File: src/rtl/run_fold_monitor_pkg.sv
// run_fold_monitor_pkg: shared FSM states, fold pipeline latency and slice-XOR helper
package run_fold_monitor_pkg;
  typedef enum logic [1:0] {IDLE, RUN, DRAIN, DONE} state_t;
  localparam int FOLD_LAT = 2;
  localparam int FOLD_MAX_W = 1024;
  function automatic logic [31:0] fold_slices(input logic [FOLD_MAX_W-1:0] w, input int dw, input int ow);
    logic [31:0] r, m;
    r = '0;
    m = 32'((64'd1 << ow) - 64'd1);
    for (int i = 0; i < dw / ow; i++) r = r ^ (32'(w >> (i * ow)) & m);
    return r;
  endfunction
endpackage

File: src/rtl/run_fold_monitor_sync.sv
// probe_sync_edge: multi-flop synchroniser with rising-edge detect on the last stage
module probe_sync_edge #(
  parameter int STAGES = 3
) (
  input  logic clk,
  input  logic rst_n,
  input  logic din,
  output logic rise
);
  logic [STAGES-1:0] sync_q, sync_d;
  logic last_q, last_d;
  always_comb begin
    sync_d = {sync_q[STAGES-2:0], din};
    last_d = sync_q[STAGES-1];
  end
  always_ff @(posedge clk) begin
    if (!rst_n) begin
      sync_q <= '0;
      last_q <= 1'b0;
    end else begin
      sync_q <= sync_d;
      last_q <= last_d;
    end
  end
  assign rise = sync_q[STAGES-1] & ~last_q;
endmodule

File: src/rtl/run_fold_monitor.sv
// run_fold_monitor: batch run controller driving ap_start/ap_done plus XOR-fold output compaction with signature
module run_fold_monitor
  import run_fold_monitor_pkg::*;
#(
  parameter int NUM_CH        = 2,
  parameter int DATA_WIDTH    = 32,
  parameter int OUT_WIDTH     = 4,
  parameter int SIG_WIDTH     = 16,
  parameter int SYNC_STAGES   = 3,
  parameter int RUN_CNT_WIDTH = 16
) (
  input  logic                         ap_clk,
  input  logic                         ap_rst_n,
  input  logic                         probe_in,
  input  logic [RUN_CNT_WIDTH-1:0]     run_target,
  output logic                         ap_start,
  input  logic                         ap_done,
  input  logic [NUM_CH*DATA_WIDTH-1:0] ch_din,
  input  logic [NUM_CH-1:0]            ch_write,
  output logic [NUM_CH-1:0]            ch_full_n,
  output logic [OUT_WIDTH-1:0]         data_out,
  output logic                         data_valid,
  output logic                         busy,
  output logic                         run_done,
  output logic [SIG_WIDTH-1:0]         sig_out,
  output logic [31:0]                  word_cnt
);
  localparam int NW  = $clog2(NUM_CH + 1);
  localparam int DCW = $clog2(FOLD_LAT);
  if (DATA_WIDTH % OUT_WIDTH != 0 || SIG_WIDTH < OUT_WIDTH || SYNC_STAGES < 2 ||
      OUT_WIDTH > 32 || DATA_WIDTH > FOLD_MAX_W) begin : g_bad_params
    $error("run_fold_monitor: invalid parameter combination");
  end
  state_t state_q, state_d;
  logic [RUN_CNT_WIDTH-1:0] tgt_q, tgt_d, run_cnt_q, run_cnt_d;
  logic [DCW-1:0] drain_q, drain_d;
  logic [NUM_CH-1:0][OUT_WIDTH-1:0] f_q, f_d;
  logic v1_q, v1_d;
  logic [NW-1:0] n1_q, n1_d, n2_q, n2_d;
  logic [OUT_WIDTH-1:0] data_out_q, data_out_d, x;
  logic data_valid_q, data_valid_d;
  logic [SIG_WIDTH-1:0] sig_q, sig_d;
  logic [31:0] word_cnt_q, word_cnt_d;
  logic [32:0] wsum;
  logic trig;
  probe_sync_edge #(.STAGES(SYNC_STAGES)) u_sync (
    .clk(ap_clk), .rst_n(ap_rst_n), .din(probe_in), .rise(trig)
  );
  always_comb begin
    f_d = '0;
    n1_d = '0;
    x = '0;
    for (int c = 0; c < NUM_CH; c++) begin
      f_d[c] = ch_write[c] ? OUT_WIDTH'(fold_slices(FOLD_MAX_W'(ch_din[c*DATA_WIDTH +: DATA_WIDTH]), DATA_WIDTH, OUT_WIDTH)) : '0;
      n1_d = n1_d + NW'(ch_write[c]);
      x = x ^ f_q[c];
    end
    v1_d = |ch_write;
    n2_d = n1_q;
    data_out_d = v1_q ? x : '0;
    data_valid_d = v1_q;
  end
  always_comb begin
    state_d = state_q;
    tgt_d = tgt_q;
    run_cnt_d = run_cnt_q;
    drain_d = drain_q;
    sig_d = sig_q;
    word_cnt_d = word_cnt_q;
    wsum = {1'b0, word_cnt_q} + 33'(n2_q);
    if (state_q == IDLE && trig && run_target != '0) begin
      state_d = RUN;
      tgt_d = run_target;
      run_cnt_d = '0;
      sig_d = '0;
      word_cnt_d = '0;
    end
    if (state_q == RUN && ap_done) begin
      run_cnt_d = run_cnt_q + RUN_CNT_WIDTH'(1);
      state_d = (run_cnt_d == tgt_q) ? DRAIN : RUN;
      drain_d = '0;
    end
    if (state_q == DRAIN) begin
      drain_d = drain_q + DCW'(1);
      state_d = (drain_q == DCW'(FOLD_LAT - 1)) ? DONE : DRAIN;
    end
    if (state_q == DONE) state_d = IDLE;
    // data_out_q/n2_q are the aligned stage-2 word and its channel count
    if ((state_q == RUN || state_q == DRAIN) && data_valid_q) begin
      sig_d = {sig_q[SIG_WIDTH-2:0], sig_q[SIG_WIDTH-1]} ^ SIG_WIDTH'(data_out_q);
      word_cnt_d = wsum[32] ? '1 : wsum[31:0];
    end
  end
  always_ff @(posedge ap_clk) begin
    if (!ap_rst_n) begin
      state_q <= IDLE;
      tgt_q <= '0;
      run_cnt_q <= '0;
      drain_q <= '0;
      f_q <= '0;
      v1_q <= 1'b0;
      n1_q <= '0;
      n2_q <= '0;
      data_out_q <= '0;
      data_valid_q <= 1'b0;
      sig_q <= '0;
      word_cnt_q <= '0;
    end else begin
      state_q <= state_d;
      tgt_q <= tgt_d;
      run_cnt_q <= run_cnt_d;
      drain_q <= drain_d;
      f_q <= f_d;
      v1_q <= v1_d;
      n1_q <= n1_d;
      n2_q <= n2_d;
      data_out_q <= data_out_d;
      data_valid_q <= data_valid_d;
      sig_q <= sig_d;
      word_cnt_q <= word_cnt_d;
    end
  end
  assign ap_start = state_q == RUN;
  assign busy = state_q != IDLE;
  assign run_done = state_q == DONE;
  assign ch_full_n = '1;
  assign data_out = data_out_q;
  assign data_valid = data_valid_q;
  assign sig_out = sig_q;
  assign word_cnt = word_cnt_q;
endmodule
File: config.mk
export PLATFORM = ihp-sg13g2
export DESIGN_NAME = run_fold_monitor
export DESIGN_NICKNAME = d
export VERILOG_FILES = /design/src/rtl/run_fold_monitor_pkg.sv /design/src/rtl/run_fold_monitor_sync.sv /design/src/rtl/run_fold_monitor.sv
export SDC_FILE = /design/constraint.sdc
export NUM_CORES = 1
export LEC_CHECK = 0
export ABC_CLOCK_PERIOD_IN_PS = 2800
export BUFFER_PORTS_ARGS = -buffer_cell sg13g2_buf_2
export CELL_PAD_IN_SITES_DETAIL_PLACEMENT = 2
export CELL_PAD_IN_SITES_GLOBAL_PLACEMENT = 2
export CORE_MARGIN = 17
export CORE_UTILIZATION = 25
export CTS_CLUSTER_SIZE = 4
export DETAILED_ROUTE_END_ITERATION = 10
export GPL_ROUTABILITY_DRIVEN = 0
export GPL_TIMING_DRIVEN = 0
export HOLD_SLACK_MARGIN = 0.12
export PLACE_DENSITY_LB_ADDON = 0.1
export SLEW_MARGIN = 10
export SYNTH_ARGS = -nofsm -noshare
export SYNTH_HDL_FRONTEND = slang
export SYNTH_SLANG_ARGS = --single-unit
File: constraint.sdc
create_clock -name ap_clk -period 2.8 [get_ports ap_clk]
set_clock_uncertainty 0.2 [all_clocks]
set_input_delay 0.14 -clock ap_clk [delete_from_list [all_inputs] [get_ports ap_clk]]
set_output_delay 0.14 -clock ap_clk [all_outputs]
set_load 0.01 [all_outputs]
==> results of run 1 <==
==> cells by family (layout without fill, tap and decap cells) <==
| group | after synthesis | in the layout | share of synthesized area |
|---|---|---|---|
| muxes | 20 | 20 | 0.03155 |
| other | 1 | 107 | 0.0006309 |
| buffers and inverters | 73 | 340 | 0.05694 |
| and+or+nand+nor | 288 | 288 | 0.2415 |
| AOI/OAI and AO/OA | 138 | 138 | 0.1150 |
| DFF | 105 | 105 | 0.4472 |
| xor gates and xnor gates | 85 | 85 | 0.1073 |
==> how the worst max path moves through the flow <==
stage	start	to	slack [ns]	cells after the start
2_1_floorplan	word_cnt[17]	word_cnt[6]	1.19	8
3_3_place_gp	run_target[11]	tgt_q[10]	0.80	8
3_5_place_dp	word_cnt[17]	word_cnt[5]	0.29	10
4_1_cts	word_cnt[17]	word_cnt[5]	0.26	10
5_1_grt	word_cnt[17]	word_cnt[8]	0.12	10
6_report	word_cnt[17]	word_cnt[8]	0.31	10
==> timing repair <==
| item | 4_1_cts | 5_1_grt |
|---|---|---|
| endpoints found under the hold margin | 55 | 0 |
| resized for setup | 0 | 0 |
| hold buffers | 62 | 0 |
==> report_power, final <==
part / total (mW) / switching, mW / internal (mW)
sequential: 2.08 / 0.00947 / 2.07
clock: 1.35 / 0.483 / 0.864
combinational: 0.371 / 0.143 / 0.228
total: 3.80 / 0.635 / 3.16
==> state kept, by name, summed over array words and instances, names as in the netlist <==
register / flops
state_q: 2
tgt_q: 16
run_cnt_q: 16
sig_out: 16
data_valid_d: 1
data_valid: 1
n1_q: 2
n2_q: 2
u_sync.sync_q: 3
data_out: 4
drain_q: 1
u_sync.last_q: 1
f_q: 8
word_cnt: 32
==> synthesized netlist by cell type (all sizes together) <==
cell | number | area (sq um)
inv | 17 | 92.53
and3 | 21 | 266.7
nor2 | 66 | 479.0
and4 | 12 | 174.2
a22oi | 8 | 86.79
or3 | 4 | 50.80
mux2 | 20 | 362.9
xor2 | 30 | 435.5
or2 | 4 | 36.29
nand4 | 19 | 206.8
nand3b | 6 | 76.20
a21oi | 61 | 553.4
nand2b | 11 | 99.79
nand3 | 22 | 199.6
dfrbpq | 105 | 5144
and2 | 43 | 391.9
a221oi | 7 | 101.6
a21o | 5 | 63.50
tiehi | 1 | 7.258
xnor2 | 55 | 798.3
buf | 56 | 562.5
or4 | 3 | 43.55
nand2 | 30 | 217.7
o21ai | 57 | 517.1
nor3 | 23 | 237.7
nor2b | 10 | 90.72
nor4 | 14 | 206.8
==> metal layers <==
layer   global-route usage  share of wire  vias up
Metal1                   -              -     3178
Metal2              0.1748           0.54     2613
Metal3              0.1174           0.46       20
Metal4                   0         0.0039        0
Metal5                   0              0        -
==> tightest hold or removal path, stage by stage (launching register included) <==
cell and delay, ns:
sg13g2_dfrbpq_1 0.17, sg13g2_xnor2_1 0.07, sg13g2_nor2_1 0.04
==> area by class of cell <==
| cell class | count | area [sq um] |
|---|---|---|
| inverters | 17 | 92.53 |
| clock inverters | 7 | 38.10 |
| repair buffers | 243 | 2582 |
| tie cells | 107 | 776.6 |
| clock buffers | 17 | 749.3 |
| plain buffers | 56 | 562.5 |
| fillers | 3181 | 29670 |
| flip-flops and latches | 105 | 5144 |
| multi-input cells | 531 | 5697 |
==> flow_summary.ini, run 1 <==
[placed_design]
placement.setup.worst_slack_ns = 0.2852
io_buffer_count = 141
hpwl_mm = 25.34
place.detailed.instances = 997
placed_cell_area_sq_um = 13840

[floorplanning]
initial_utilization = 0.2538
ios = 144
fp.coreArea_sq_um = 45320
chip_height_um = 248.5
tap_cells = 0
fp-row-count = 56
die_width_um = 248.5
die-area_sq_um = 61750

[setup_path]
cp_data_arrival_time_ns = 2.47
cpLargestDelayFamily = simple AND/OR/NAND/NOR gates
worstReg2RegStart = word_cnt[17]
cp-start-kind = flop
data_required_critical_path_ns = 2.77
timing.critical_path.slowest_cell_delay_ns = 0.37
reg2reg_depth = 10
regToRegSetupSlack_ns = 0.31
cpMaxStageDelayCell = sg13g2_nand4_1
highest_net_fanout_along_the_worst_path = 8
crit_path_end_kind = flop
rr_endpoint = word_cnt[8]
path_buf_inv = 4
crit_chain = and2_2 -> nand4_1 -> or3_1 -> nor3_2 -> buf_8 -> buf_1 -> buf_16 -> buf_1 -> o21ai_1 -> a21oi_1
path_common_cell = sg13g2_buf_1
worst-setup-path-type = flop to flop

[timing]
final_hold_viol_count = 0
slew_viol_final = 0
rsz0062_at_grt = false
worst_slew_pin_slew_ns = 0.7039
report.final.setup_viol = 0
postLayoutSetupSlackWorst_ns = 0.3052
drv_fanout = 1
timing.hold.ws_ns = 0.1206
timing.max_slew.rel_slack = 0.7193
post-route-period-util = 0.8910
achievable-frequency_mhz = 400.8
finalSetupTns_ns = 0
final_period_minus_worst_setup_slack_ns = 2.495

[hold_path]
worst_hold_path.endpoint = data_out[1]
hold_path_depth = 2
worstHoldPathType = flop to flop
hp-start = f_q[1]

[logic_synthesis]
synth_sequential_area_ratio = 0.4472
synthesis.area_per_instance_sq_um = 16.20
post_synth_inst_count = 710
flip_flop_and_latch_count_after_synthesis = 105
yosysUniqueCellTypes = 34
yosys_warnings = 1
netlist_area_sq_um = 11500

[clock_tree]
ctsRootBufferMaster = sg13g2_buf_8
postCtsSetupRepairBufs = 0
clkLatencyLatePin_ns = 0.31
cts-buffers-inserted = 17
clkSlewWorstSetupHoldPaths_ns = 0.03
cts.sinks = 105
cts_tree = done
ctsHtreeMaxLevel = 4
cts.path.max_buffers = 2

[layout]
finalInstanceArea_sq_um = 15640
layout.cells.most_common = sg13g2_buf_2
most-common-layout-cells = sg13g2_buf_2 (155), sg13g2_tiehi (107), sg13g2_dfrbpq_1 (105)
num-nets-final = 1164
post_route_cells_drive_above_1_share = 0.1773
area_delta_synth_final_pct = 35.98
final_util = 0.3452
insertedDiodeCount = 0
final-instance-count-excl-fill = 1083

[grt]
grt.overflow.total = 0
first_global_vias = 6552
grt_max_degree = 17
grt_first_pass_wirelength_mm = 49.27
initial_antenna_violation_count = 0
grt_util_all_layers = 0.07163

[detailed_routing]
detailroute.via_count = 5811
metal4_wirelength_um = 126
route.metal3.wl_mm = 14.98
drt-pass1-iter-count = 4
drc = 0
metal2_length_mm = 17.45
drt-wirelength-per-cell_um = 30.06
via_per_inst = 5.366
routed_wirelength_mm = 32.56
drt_iter0_markers = 246
ant_nets = 0

[status]
run_status = finished, violations left
failed_checks = fanout limit

[power]
power_leakage_nw = 1904
fin_total_pwr_mw = 3.798
irDropWorstVdd_mv = 6.155
power-per-cell-area_nw_per_um2 = 242.8

[job]
timing.max_cap.violations = 0
Power figures use the tool's default switching activity.
==> inputs of run 2 (changes only) <==
Settings changed: CTS_BUF_LIST set to sg13g2_buf_4.
==> run 2 against run 1 <==
Net effect: the run still ends with fanout limit unresolved; critical path depth unchanged; count of clock-buffer cells in the layout unchanged; routed wire length decreased by 0.43%; maximum frequency decreased by 0.36%; critical path type unchanged; largest cell class unchanged; highest routed layer unchanged.
==> flow_summary.ini, run 2 (synthesized netlist as in run 1, its figures left out) <==
[setup_path]
crit_cells = 10
crit_chain = and2_2 -> nand4_1 -> or3_1 -> nor3_2 -> buf_8 -> buf_1 -> buf_16 -> buf_1 -> o21ai_1 -> a21oi_1
worst-setup-path-type = flop to flop
regToRegSetupSlack_ns = 0.30
cp_data_arrival_time_ns = 2.49
cp-start-kind = flop
cp-startpoint = word_cnt[17]
highest_net_fanout_along_the_worst_path = 8
path_common_cell = sg13g2_buf_1
worst_setup_path_endpoint = word_cnt[8]
cpLargestDelayFamily = simple AND/OR/NAND/NOR gates
cpMaxStageDelayCell = sg13g2_nand4_1
data_required_critical_path_ns = 2.79
timing.critical_path.slowest_cell_delay_ns = 0.37
reg2reg_depth = 10
crit_path_end_kind = flop
worstReg2RegStart = word_cnt[17]
path_buf_inv = 4
rr_endpoint = word_cnt[8]

[grt]
initial_antenna_violation_count = 0
grt_util_all_layers = 0.07091
grt_max_degree = 17
first_global_vias = 6515
grt.overflow.total = 0
grt_first_pass_wirelength_mm = 48.93

[placed_design]
io_buffer_count = 141
placed_cell_area_sq_um = 13840
placement.setup.worst_slack_ns = 0.2852
hpwl_mm = 25.34
place.detailed.instances = 997

[floorplanning]
fp.coreArea_sq_um = 45320
die-area_sq_um = 61750
ios = 144
initial_utilization = 0.2538
die_width_um = 248.5
tap_cells = 0
fp-row-count = 56
chip_height_um = 248.5

[timing]
finalSetupTns_ns = 0
drv_fanout = 1
timing.hold.ws_ns = 0.1150
report.final.setup_viol = 0
post-route-period-util = 0.8942
final_hold_viol_count = 0
achievable-frequency_mhz = 399.4
worst_slew_pin_slew_ns = 0.6780
slew_viol_final = 0
final_period_minus_worst_setup_slack_ns = 2.504
timing.max_slew.rel_slack = 0.7296
postLayoutSetupSlackWorst_ns = 0.2963
rsz0062_at_grt = false

[clock_tree]
ctsResizeCount = 0
clkSlewWorstSetupHoldPaths_ns = 0.06
cts-buffers-inserted = 17
cts.sinks = 105
ctsHtreeMaxLevel = 4
postCtsSetupRepairBufs = 0
ctsRootBufferMaster = sg13g2_buf_4
cts_tree = done
clkLatencyLatePin_ns = 0.32
holdBufCountCts = 61
cts.path.max_buffers = 2

[detailed_routing]
ant_nets = 0
detailroute.via_count = 5779
routed_wirelength_mm = 32.42
via_per_inst = 5.336
drt-pass1-iter-count = 4
drc = 0
drt-wirelength-per-cell_um = 29.94
drt_iter0_markers = 237

[hold_path]
hold_path_depth = 2
worstHoldPathType = flop to flop

[layout]
largest_reg_flops = 32
finalInstanceArea_sq_um = 15140
num-nets-final = 1164
final_util = 0.3341
layout.cells.most_common = sg13g2_buf_2
area_delta_synth_final_pct = 31.61
final-instance-count-excl-fill = 1083
insertedDiodeCount = 0
most-common-layout-cells = sg13g2_buf_2 (155), sg13g2_tiehi (107), sg13g2_dfrbpq_1 (105)
post_route_cells_drive_above_1_share = 0.1773

[power]
fin_total_pwr_mw = 3.033
power_leakage_nw = 1919
irDropWorstVdd_mv = 2.032
power-per-cell-area_nw_per_um2 = 200.3

[status]
failed_checks = fanout limit
run_status = finished, violations left

[job]
timing.max_cap.violations = 0
run 2: cell count changes in the layout (fill, tap and decap cells not counted):
cell / delta
sg13g2_buf_8: -1
sg13g2_buf_4: +17
sg13g2_buf_16: -16
run 2: worst min path at each step:
stage / startpoint / to / slack (ns)
detailed placement: u_sync.sync_q[0] / u_sync.sync_q[1] / 0.06
finish: f_q[5] / data_out[1] / 0.12
global placement: u_sync.sync_q[0] / u_sync.sync_q[1] / 0.05
floorplan: ch_write[0] / n1_q[1] / 0.03
global route: f_q[5] / data_out[1] / 0.14
CTS: f_q[5] / data_out[1] / 0.12
run 2: cell type report:
cell class / instances / area (sq um)
Fill cell: 3217 / 30180
Multi-Input combinational cell: 531 / 5697
Sequential cell: 105 / 5144
Timing Repair Buffer: 243 / 2582
Tie cell: 107 / 776.6
Buffer: 56 / 562.5
Clock buffer: 17 / 246.8
Inverter: 17 / 92.53
Clock inverter: 7 / 38.10
run 2: power breakdown:
group	total, mW	internal (mW)	switching, mW
Clock	0.601	0.231	0.369
Sequential	2.06	2.05	0.00974
Combinational	0.368	0.227	0.141
run 2: worst min-delay path: stages (launching register included):
cell             delay (ns)
sg13g2_dfrbpq_1        0.18
sg13g2_xnor2_1         0.07
sg13g2_nor2_1          0.04
run 2: layer usage:
layer	vias to the layer above	wire, um	global-route usage	part of all wire
Metal5	-	0	0	0
Metal4	0	72	0	0.0022
Metal3	16	14990	0.1176	0.46
Metal2	2586	17360	0.1713	0.54
Metal1	3177	-	-	-
